==> src/rtl/switch_port.sv <==
// -----------------------------------------------------------------------------
// switch_port
//   Switch-side endpoint for one device port of the 4-port switch.
//
//   Ingress: the device offers {adr, dat} under a valid/ack handshake. Accepted
//   words go into a DEPTH-entry FIFO whose head is presented to the fabric.
//   Egress: the fabric pushes words into a DEPTH-entry FIFO that streams them
//   to the device under a valid/ack handshake.
//
// Ports
//   clk_i, rst_ni              clock (rising edge), async active-low reset
//   dev_valid_i/adr_i/dat_i    device transmit offer (held until acked)
//   dev_ack_o                  registered one-cycle accept pulse to device
//   fab_valid_o/adr_o/dat_o    ingress FIFO head offered to the fabric
//   fab_pop_i                  fabric consumes ingress head
//   eg_push_i/eg_dat_i         fabric writes a word for this device
//   eg_full_o                  egress FIFO full
//   dev_valid_o/dat_o          receive offer to device
//   dev_ack_i                  device receive ack (may be held to stream)
//   ovf_o                      sticky: egress push attempted while full
// -----------------------------------------------------------------------------
module switch_port #(
  parameter int DW    = 4,
  parameter int DEPTH = 4,
  parameter int AW    = 2
) (
  input  logic          clk_i,
  input  logic          rst_ni,
  input  logic          dev_valid_i,
  input  logic [1:0]    dev_adr_i,
  input  logic [DW-1:0] dev_dat_i,
  output logic          dev_ack_o,
  output logic          fab_valid_o,
  output logic [1:0]    fab_adr_o,
  output logic [DW-1:0] fab_dat_o,
  input  logic          fab_pop_i,
  input  logic          eg_push_i,
  input  logic [DW-1:0] eg_dat_i,
  output logic          eg_full_o,
  output logic          dev_valid_o,
  output logic [DW-1:0] dev_dat_o,
  input  logic          dev_ack_i,
  output logic          ovf_o
);

  localparam logic [AW:0] FULL_CNT = (AW+1)'(DEPTH);

  // Pointers are AW bits wide, so the natural overflow wraps modulo DEPTH.
  function automatic logic [AW-1:0] ptr_inc(input logic [AW-1:0] p);
    return p + AW'(1);
  endfunction

  function automatic logic [AW:0] cnt_next(input logic [AW:0] c,
                                           input logic        inc,
                                           input logic        dec);
    logic [AW:0] r;
    r = c;
    if (inc && !dec)      r = c + (AW+1)'(1);
    else if (!inc && dec) r = c - (AW+1)'(1);
    return r;
  endfunction

  // ---------------------------------------------------------------------------
  // Ingress side
  // ---------------------------------------------------------------------------
  logic [DW+1:0] in_mem_q [DEPTH];
  logic [AW-1:0] in_wr_q, in_wr_d;
  logic [AW-1:0] in_rd_q, in_rd_d;
  logic [AW:0]   in_cnt_q, in_cnt_d;
  logic          ack_q, ack_d;
  logic          in_cap, in_pop;

  always_comb begin
    in_cap   = dev_valid_i & ack_q;
    in_pop   = fab_pop_i & (in_cnt_q != '0);
    in_wr_d  = in_cap ? ptr_inc(in_wr_q) : in_wr_q;
    in_rd_d  = in_pop ? ptr_inc(in_rd_q) : in_rd_q;
    in_cnt_d = cnt_next(in_cnt_q, in_cap, in_pop);
    // Fullness is judged on the post-edge count so a capture landing on the
    // same edge is already accounted for; ~ack_q forces a gap between acks.
    ack_d    = dev_valid_i & ~ack_q & (in_cnt_d != FULL_CNT);
  end

  always_ff @(posedge clk_i or negedge rst_ni) begin
    if (!rst_ni) begin
      in_wr_q  <= '0;
      in_rd_q  <= '0;
      in_cnt_q <= '0;
      ack_q    <= 1'b0;
    end else begin
      in_wr_q  <= in_wr_d;
      in_rd_q  <= in_rd_d;
      in_cnt_q <= in_cnt_d;
      ack_q    <= ack_d;
    end
  end

  // Storage carries no reset; only the pointers/counts define what is valid.
  always_ff @(posedge clk_i) begin
    if (in_cap) in_mem_q[in_wr_q] <= {dev_adr_i, dev_dat_i};
  end

  assign dev_ack_o              = ack_q;
  assign fab_valid_o            = (in_cnt_q != '0);
  assign {fab_adr_o, fab_dat_o} = in_mem_q[in_rd_q];

  // ---------------------------------------------------------------------------
  // Egress side
  // ---------------------------------------------------------------------------
  logic [DW-1:0] eg_mem_q [DEPTH];
  logic [AW-1:0] eg_wr_q, eg_wr_d;
  logic [AW-1:0] eg_rd_q, eg_rd_d;
  logic [AW:0]   eg_cnt_q, eg_cnt_d;
  logic          ovf_q, ovf_d;
  logic          eg_full, eg_wr, eg_pop;

  always_comb begin
    // Push is judged against the pre-edge count: a push while full is
    // dropped even if the device pops on the same edge.
    eg_full  = (eg_cnt_q == FULL_CNT);
    eg_wr    = eg_push_i & ~eg_full;
    eg_pop   = dev_ack_i & (eg_cnt_q != '0);
    eg_wr_d  = eg_wr  ? ptr_inc(eg_wr_q) : eg_wr_q;
    eg_rd_d  = eg_pop ? ptr_inc(eg_rd_q) : eg_rd_q;
    eg_cnt_d = cnt_next(eg_cnt_q, eg_wr, eg_pop);
    ovf_d    = ovf_q | (eg_push_i & eg_full);
  end

  always_ff @(posedge clk_i or negedge rst_ni) begin
    if (!rst_ni) begin
      eg_wr_q  <= '0;
      eg_rd_q  <= '0;
      eg_cnt_q <= '0;
      ovf_q    <= 1'b0;
    end else begin
      eg_wr_q  <= eg_wr_d;
      eg_rd_q  <= eg_rd_d;
      eg_cnt_q <= eg_cnt_d;
      ovf_q    <= ovf_d;
    end
  end

  always_ff @(posedge clk_i) begin
    if (eg_wr) eg_mem_q[eg_wr_q] <= eg_dat_i;
  end

  assign eg_full_o   = eg_full;
  assign dev_valid_o = (eg_cnt_q != '0);
  assign dev_dat_o   = eg_mem_q[eg_rd_q];
  assign ovf_o       = ovf_q;

endmodule

==> config.mk <==
export PLATFORM = ihp-sg13g2
export DESIGN_NAME = switch_port
export DESIGN_NICKNAME = d
export VERILOG_FILES = /design/src/rtl/switch_port.sv
export SDC_FILE = /design/constraint.sdc
export NUM_CORES = 1
export LEC_CHECK = 0
export BUFFER_PORTS_ARGS = -buffer_cell sg13g2_buf_1
export CORE_UTILIZATION = 30
export CTS_BUF_LIST = sg13g2_buf_4
export DETAILED_ROUTE_END_ITERATION = 10
export PLACE_DENSITY_LB_ADDON = 0.25
export SYNTH_ARGS = -nofsm -noshare
export SYNTH_HDL_FRONTEND = slang
export SYNTH_SLANG_ARGS = --single-unit
==> constraint.sdc <==
create_clock -name clk_i -period 2.7 [get_ports clk_i]
set_clock_uncertainty 0.2 [all_clocks]
set_input_delay 0.27 -clock clk_i [delete_from_list [all_inputs] [get_ports clk_i]]
set_output_delay 0.27 -clock clk_i [all_outputs]
set_load 0.02 [all_outputs]
---- After elaboration in Yosys (flattened, before gate mapping) ----
Memory sizes are Yosys's and may differ from the RTL's.
Cells that the tools add are included.
word-level totals
  register bits after elaboration ......... 16
  bits in latches ......................... 0
  bits in writable memories ............... 40
  memory bits (read-only) ................. 0
  input bits .............................. 16
  output and inout port bits .............. 15
  memories ................................ 2
operators by class
  add/sub/neg operators ................... 8
  multipliers ............................. 0
  div/mod/pow operators ................... 0
  order comparisons ....................... 0
  equal/unequal tests ..................... 2
  shift operators ......................... 0
  mux-type cells .......................... 8
  bitwise operators ....................... 10
  reduce and logical (&&, ||, !) cells .... 11
memory list
  name      words  width  read ports  clocked after memory_dff  wr ports  line  RTL
  in_mem_q  4      6      1           0                         1         66    logic [DW+1:0] in_mem_q [DEPTH];
  eg_mem_q  4      4      1           0                         1         110   logic [DW-1:0] eg_mem_q [DEPTH];
operator list
  kind                 count
  $mux 3               4
  $add 2x1->2 const B  4
  $and 1x1->1          7
  $add 3x1->3 const B  2
  $reduce_bool 3->1    2
  $sub 3x1->3 const B  2
  $logic_and 1x1->1    4
  $logic_not 1->1      4
  $mux 1               4
  $eq 3x3->1 const B   1
  $ne 3x3->1 const B   1
  $not 1->1            2
  $reduce_bool 2->1    1
  $or 1x1->1           1

---- Depth between registers and ports, before layout ----
Gate-level depths: netlist (run 1).
  depth in word-level cells ............... 7
  mapped depth ............................ 6

---- Worst setup path before layout (run 1) ----
OpenSTA, ideal clock, no wires.
  path type ............................... flip-flop to output port
  start point ............................. register eg_rd_q[0]
  end point ............................... output dev_dat_o[0]
  arrival time ............................ 0.671 ns
  required time ........................... 2.230 ns
  slack ................................... 1.559 ns
  cell stages (with the launch flop) ...... 3
  path buffers ............................ 1
  path through ............................ dfrbpq_1 buf_1 mux4_1
between the ends
  cells in the longest elaborated chain, start to end .. 1
RTL lines
  item                    line  RTL
  from (decl)             112   logic [AW-1:0] eg_rd_q, eg_rd_d;
  from (signal assigned)  137   eg_rd_q <= eg_rd_d;
  $mem_v2 4x4             -
  to (decl)               41    output logic [DW-1:0] dev_dat_o,
Every way passes these cells.

---- Final worst setup path (run 1) ----
  start point ............................. register in_rd_q[0]
  end point ............................... output fab_dat_o[3]
between the ends
  cells in the longest elaborated chain, start to end .. 1
RTL lines
  item                    line  RTL
  from (decl)             68    logic [AW-1:0] in_rd_q, in_rd_d;
  from (signal assigned)  92    in_rd_q <= in_rd_d;
  $mem_v2 4x6             -
  to (decl)               35    output logic [DW-1:0] fab_dat_o,
Every way passes these cells.

==> results of run 1 <==
==> worst max-delay path, stage by stage, from the launching register on <==
cell	delay [ns]
dfrbpq_1	0.43
mux4_1	0.33
buf_1	0.12
==> stage by stage <==
stage | area, um2 | power (mW) | utilization [%] | hold WS [ns]
final | 5314 | 2.968 | 35.20 | 0.02779
after floorplan | 4991 | 2.497 | - | 0.07002
after CTS | 5314 | 3.012 | 35.20 | 0.01451
after detailed placement | 5167 | 2.714 | 34.23 | 0.08047
after global routing | 5314 | 3.141 | 35.20 | 0.003537
after global placement | 5167 | 2.709 | 34.23 | 0.07491
==> timing repair <==
action                                  CTS  global route
endpoints found under the setup margin    0             0
hold buffers                              1             0
endpoints found under the hold margin     1             0
==> metal layers <==
layer	part of all wire (%)	GRT usage [%]	up-vias
Metal4	0.68	0	0
Metal3	46	6.215	13
Metal5	0	0	-
Metal1	-	-	845
Metal2	53	10.11	658
==> cells in the mapped netlist, types with 3 or more instances <==
library cell / instances / area, um2
xnor2_1: 9 / 130.6
nand2b_1: 6 / 54.43
nand2_2: 3 / 32.66
nor2b_1: 5 / 45.36
mux4_1: 10 / 381.0
and2_1: 3 / 27.22
inv_1: 4 / 21.77
a21oi_1: 5 / 45.36
nand2_1: 7 / 50.80
nor2_1: 4 / 29.03
mux2_1: 41 / 743.9
nor3_1: 3 / 27.22
nand3_1: 5 / 45.36
nor3_2: 4 / 65.32
o21ai_1: 4 / 36.29
dfrbpq_1: 56 / 2743
==> area by class of cell <==
| cell class | count | area [um2] |
|---|---|---|
| timing repair buffer | 35 | 263.1 |
| sequential | 56 | 2743 |
| tie | 40 | 290.3 |
| multi-input combinational | 120 | 1854 |
| clock buffer | 9 | 130.6 |
| inverter | 5 | 32.66 |
| fill | 945 | 9781 |
==> power groups by stage <==
stage | clock (mW) | combinational [mW] | sequential [mW]
CTS | 0.310 | 0.817 | 1.89
global placement | 0 | 0.805 | 1.90
floorplan | 0 | 0.702 | 1.79
detailed placement | 0 | 0.811 | 1.90
finish | 0.295 | 0.797 | 1.88
global route | 0.343 | 0.881 | 1.92
==> registers in the layout, summed over array words and instances, names as in the netlist, 2 cells and up <==
name	cells
eg_cnt_q	3
in_wr_q	2
eg_wr_q	2
in_rd_q	2
eg_rd_q	2
in_cnt_q	3
in_mem_q	24
eg_mem_q	16
==> cells by family after synthesis <==
family | after synthesis | synth area share, %
compound gates | 12 | 2.620
xor+xnor | 9 | 2.775
buf+inv | 11 | 2.197
flops | 56 | 58.27
mux | 51 | 23.89
other cells | 1 | 0.1541
simple gates | 48 | 10.10
==> worst min-delay path by stage <==
stage,start,end,slack [ns],cells past startpoint
2_1_floorplan,eg_wr_q[0],eg_wr_q[0],0.07,1
3_3_place_gp,ovf_o,ovf_o,0.07,1
3_5_place_dp,ovf_o,ovf_o,0.08,1
4_1_cts,rst_ni,in_cnt_q[0],0.01,1
5_1_grt,rst_ni,in_cnt_q[0],0.004,1
6_report,rst_ni,in_cnt_q[0],0.03,1
==> results by group, run 1 <==
Outcome
  • Outcome: completed

Route
  • Post-route DRC: 0
  • Vias: 1516
  • Total wire length: 6.878 mm
  • Metal2 wire length: 3.644 mm
  • Post-route ant nets: 0
  • Mean routed wirelength per cell: 25.95 um
  • Metal4 wire len: 47 um
  • Iter 0 DRT Violations: 59
  • Vias per cell: 5.721
  • 1st-pass router iterations: 4
  • Metal3 Routed Length: 3.186 mm

Setup path
  • Crit path DAT: 1.11 ns
  • Critical path endpoint: fab_dat_o[3]
  • Reg-to-Reg End: in_mem_q[3][2]
  • CP max FO: 8
  • CP startpoint: in_rd_q[0]
  • CP endpoint kind: output port
  • FF-to-FF Start: dev_ack_o
  • Startpoint Class: flip-flop
  • Worst R2R Path Depth: 3
  • WS Path Type: reg -> out
  • CP required: 2.23 ns
  • Reg2reg setup slack: 1.44 ns

Pwr
  • Sequential share of power: 63.2%
  • Logic pwr share: 26.9%
  • Clock power frac: 9.9%
  • Sw Share: 23.53%
  • Internal power: 2.269 mW
  • P_leak: 635.8 nW
  • Power per Cell Area: 558.4 nW/um2
  • P_sw: 698.2 uW
  • VDD IR-drop max: 3.540 mV

Die
  • Io pins: 31
  • Row count: 32
  • Starting Density: 31.19%
  • Tap cells: 0
  • Core ar.: 15100 um2
  • Full die area: 25690 um2
  • Die height: 160.3 um
  • Die Wd: 160.3 um

Clock tree
  • Clk slew on worst S/H paths: 0.05 ns
  • CTS tree: built
  • Post-cts resize count: 0
  • Cts bufs inserted: 9
  • Post-CTS Setup Bufs: 0
  • Worst skew pair latency: 0.24 ns
  • Clock tree buffer depth: 2
  • CTS Root Cell: buf_4
  • Clk sink count: 56
  • Number of H-tree levels: 3

Yosys
  • Mapped Cells: 188
  • Post-Syn Area: 4708 um2
  • Yosys Warn Count: 1
  • Library cells used by synthesis: 29
  • Synth Flop Type: dfrbpq_1
  • Syn Area/Cell: 25.04 um2
  • Sequential fraction of the synthesis area: 58.27%
  • Post-synthesis register bit count: 56

Cells and area
  • Non-filler instance count after layout: 265
  • Final nets: 283
  • Most frequent cells in the layout: 56 x dfrbpq_1, 41 x mux2_1, 40 x tiehi
  • Number of antenna diodes: 0
  • Most common cell after layout, fill and taps aside: dfrbpq_1
  • Synth-to-Final Area Change: 12.87%
  • Proportion of layout cells with a drive suffix above 1: 7.170%

Placement
  • Post-Place Setup Slack: 1.307 ns
  • Buffers on Ports: 30
  • Post-DP HPWL: 5.043 mm
  • Placed insts: 255
  • RD Place Congestion: 0.4705

GRT
  • Initial antenna violation count: 0
  • Global Route Usage Sum: 3.966%
  • Largest net degree at the start of global routing: 9
  • Grt total ovfl: 0
  • Global-route wire length before repair: 11.21 mm
  • Number of global-route vias before repair: 1716

Timing
  • Worst setup slack after layout: 1.125 ns
  • Least-Margin Pin Slew: 0.3765 ns
  • Unrepaired setup endpoints after global routing: false
  • Peak Freq: 634.9 MHz
  • Final number of max-transition violations: 0
  • Period utilization: 58.34%
  • Total Neg Setup Slack: 0 ns
  • Setup violators final: 0
  • Minimum clock period: 1.575 ns
  • Max-fanout violation count: 0
  • Slew HR: 84.99%
  • Final hold violations: 0

Min path
  • Hold crit path type: in -> async

Run
  • Max-Cap Viols: 0
No activity file was read; power rests on OpenSTA's default activity.
==> run 2: changes to the inputs <==
==> constraint.sdc (replaced) <==
create_clock -name clk_i -period 1.45 [get_ports clk_i]
set_clock_uncertainty 0.2 [all_clocks]
set_input_delay 0.145 -clock clk_i [delete_from_list [all_inputs] [get_ports clk_i]]
set_output_delay 0.145 -clock clk_i [all_outputs]
set_load 0.02 [all_outputs]
==> results by group, run 2 (synthesis results as in run 1) <==
Clock tree
  • Cts bufs inserted: 9 (unchanged)
  • Clk sink count: 56 (unchanged)
  • Worst skew pair latency: 0.24 ns (about the same)
  • CTS tree: built (unchanged)
  • Clk slew on worst S/H paths: 0.05 ns (about the same)
  • Number of H-tree levels: 3 (unchanged)
  • CTS Root Cell: buf_4 (unchanged)
  • Clock tree buffer depth: 2 (unchanged)

Setup path
  • Worst R2R Path Depth: 4 (was 3)
  • CP required: 1.11 ns (was 2.23 ns)
  • Startpoint Class: flip-flop (unchanged)
  • CP startpoint: eg_rd_q[0] (was in_rd_q[0])
  • CP max FO: 6 (was 8)
  • FF-to-FF Start: dev_ack_o (unchanged)
  • Crit path DAT: 1.01 ns (was 1.11 ns)
  • CP endpoint kind: output port (unchanged)
  • WS Path Type: reg -> out (unchanged)

Route
  • Post-route ant nets: 0 (unchanged)
  • 1st-pass router iterations: 4 (unchanged)
  • Iter 0 DRT Violations: 61 (was 59)
  • Vias: 1611 (was 1516)
  • Vias per cell: 5.653 (was 5.721)
  • Mean routed wirelength per cell: 24.88 um (was 25.95 um)
  • Post-route DRC: 0 (unchanged)
  • Total wire length: 7.091 mm (was 6.878 mm)

GRT
  • Grt total ovfl: 0 (unchanged)
  • Grt peak-use layer: Metal2 (unchanged)
  • Largest net degree at the start of global routing: 9 (unchanged)
  • Initial antenna violation count: 0 (unchanged)
  • Global-route wire length before repair: 11.28 mm (was 11.21 mm)
  • GRT Metal4 Usage: 0% (unchanged)
  • Number of global-route vias before repair: 1767 (was 1716)
  • GR Util Metal2: 9.700% (was 10.11%)
  • Global Route Usage Sum: 4.085% (was 3.966%)
  • Metal3 Resource Use GR: 6.943% (was 6.215%)

Pwr
  • VDD IR-drop max: 5.670 mV (was 3.540 mV)
  • Power per Cell Area: 997.4 nW/um2 (was 558.4 nW/um2)
  • Internal power: 4.276 mW (was 2.269 mW)
  • P_leak: 624.9 nW (was 635.8 nW)
  • Tot Pwr: 5.597 mW (was 2.968 mW)
  • P_sw: 1.321 mW (was 698.2 uW)
  • Sw Share: 23.60% (was 23.53%)
  • Clock power frac: 9.9% (about the same)
  • Logic pwr share: 27.9% (was 26.9%)
  • Sequential share of power: 62.3% (was 63.2%)

Timing
  • Unrepaired setup endpoints after global routing: false (unchanged)
  • Max-fanout violation count: 0 (unchanged)
  • Period utilization: 93.63%
  • Final hold violations: 0 (unchanged)
  • Minimum clock period: 1.358 ns
  • Total Neg Setup Slack: 0 ns (unchanged)
  • Setup violators final: 0 (unchanged)
  • Least-Margin Pin Slew: 0.2731 ns (was 0.3765 ns)
  • Hold slack: 0.02974 ns (was 0.02779 ns)
  • Peak Freq: 736.6 MHz
  • Final number of max-transition violations: 0 (unchanged)
  • Worst setup slack after layout: 0.09240 ns (was 1.125 ns)
  • Slew HR: 89.11% (was 84.99%)

Die
  • Row count: 32 (unchanged)
  • Die height: 160.3 um (unchanged)
  • Full die area: 25690 um2 (unchanged)
  • Io pins: 31 (unchanged)
  • Starting Density: 31.19% (unchanged)
  • Tap cells: 0 (unchanged)
  • Core ar.: 15100 um2 (unchanged)
  • Die Wd: 160.3 um (unchanged)

Cells and area
  • Biggest regs: in_mem_q (24), eg_mem_q (16) (unchanged)
  • Max reg flops: 24 (unchanged)
  • Number of antenna diodes: 0 (unchanged)
  • Final Instance Area: 5612 um2 (was 5314 um2)
  • Most frequent cells in the layout: 55 x dfrbpq_1, 41 x mux2_1, 40 x tiehi (was 56 x dfrbpq_1, 41 x mux2_1, 40 x tiehi)
  • Most common cell after layout, fill and taps aside: dfrbpq_1 (unchanged)
  • Largest Register: in_mem_q (unchanged)
  • Final nets: 303 (was 283)
  • Fillers: 927 (was 945)
  • Synth-to-Final Area Change: 19.19% (was 12.87%)
  • Proportion of layout cells with a drive suffix above 1: 7.719% (was 7.170%)

Placement
  • Post-Place Setup Slack: 0.2556 ns (was 1.307 ns)
  • RD Place Congestion: 0.4733 (was 0.4705)
  • Placed cell area: 5251 um2 (was 5167 um2)
  • Buffers on Ports: 30 (unchanged)
  • Post-DP HPWL: 5.140 mm (was 5.043 mm)

Min path
  • Hold crit path type: in -> reg (was in -> async)
  • Hold Crit Start: eg_push_i
  • Hold Path Depth: 4

Outcome
  • Outcome: completed (unchanged)

Run
  • Max-Cap Viols: 0 (unchanged)
[run 2: changes by cell type in the layout (fill, tap and decap cells not counted)]
cell	change
dfrbpq_2	+1
dfrbpq_1	-1
buf_1	+5
buf_8	+2
dlygate4sd3_1	+13
[run 2: what timing repair did]
action / CTS / global route
endpoints found under the setup margin: 0 / 4
endpoints found under the hold margin: 47 / 0
setup buffers: 0 / 0
gates resized for setup: 0 / 1
hold buffers: 14 / 0
[run 2: path summary, 6_finish.rpt]
check	end	slack, ns
worst max-delay path	dev_dat_o[1]	0.09
worst min-delay path	eg_wr_q[1]	0.03
worst max register to register	in_mem_q[1][2]	0.26
worst min register to register	ovf_o	0.09
max in group asynchronous	eg_rd_q[0]	0.50
min in group asynchronous	in_cnt_q[1]	0.26
[run 2: area by class of cell]
type	count	area, um2	share of cell area [%]
Timing Repair Buffer	55	558.8	9.958
Tie cell	40	290.3	5.173
Inverter	5	32.66	0.5820
Multi-Input combinational cell	120	1854	33.04
Clock buffer	9	130.6	2.328
Sequential cell	56	2745	48.92
[run 2: metal layers]
metal   up-vias  wire length [um]
Metal4        0                49
Metal2      707              3575
Metal5        -                 0
Metal1      886                 -
Metal3       18              3466
[run 2: through the flow]
step / utilization (%) / cells
finish: 37.18 / 285
CTS: 37.16 / 285
global route: 37.18 / 285
global placement: 34.78 / 262
floorplan: - / 227
detailed placement: 34.78 / 262
[run 2: critical path, stage by stage, from the launching register on]
cell	delay (ns)
dfrbpq_1	0.35
mux4_1	0.29
buf_1	0.12
[run 2: power groups by stage]
| stage | clock network, mW | logic, mW | registers (mW) |
|---|---|---|---|
| finish | 0.552 | 1.56 | 3.48 |
| global route | 0.634 | 1.70 | 3.55 |
| CTS | 0.571 | 1.59 | 3.49 |
| detailed placement | 0 | 1.57 | 3.52 |
| global placement | 0 | 1.56 | 3.52 |
| floorplan | 0 | 1.31 | 3.34 |
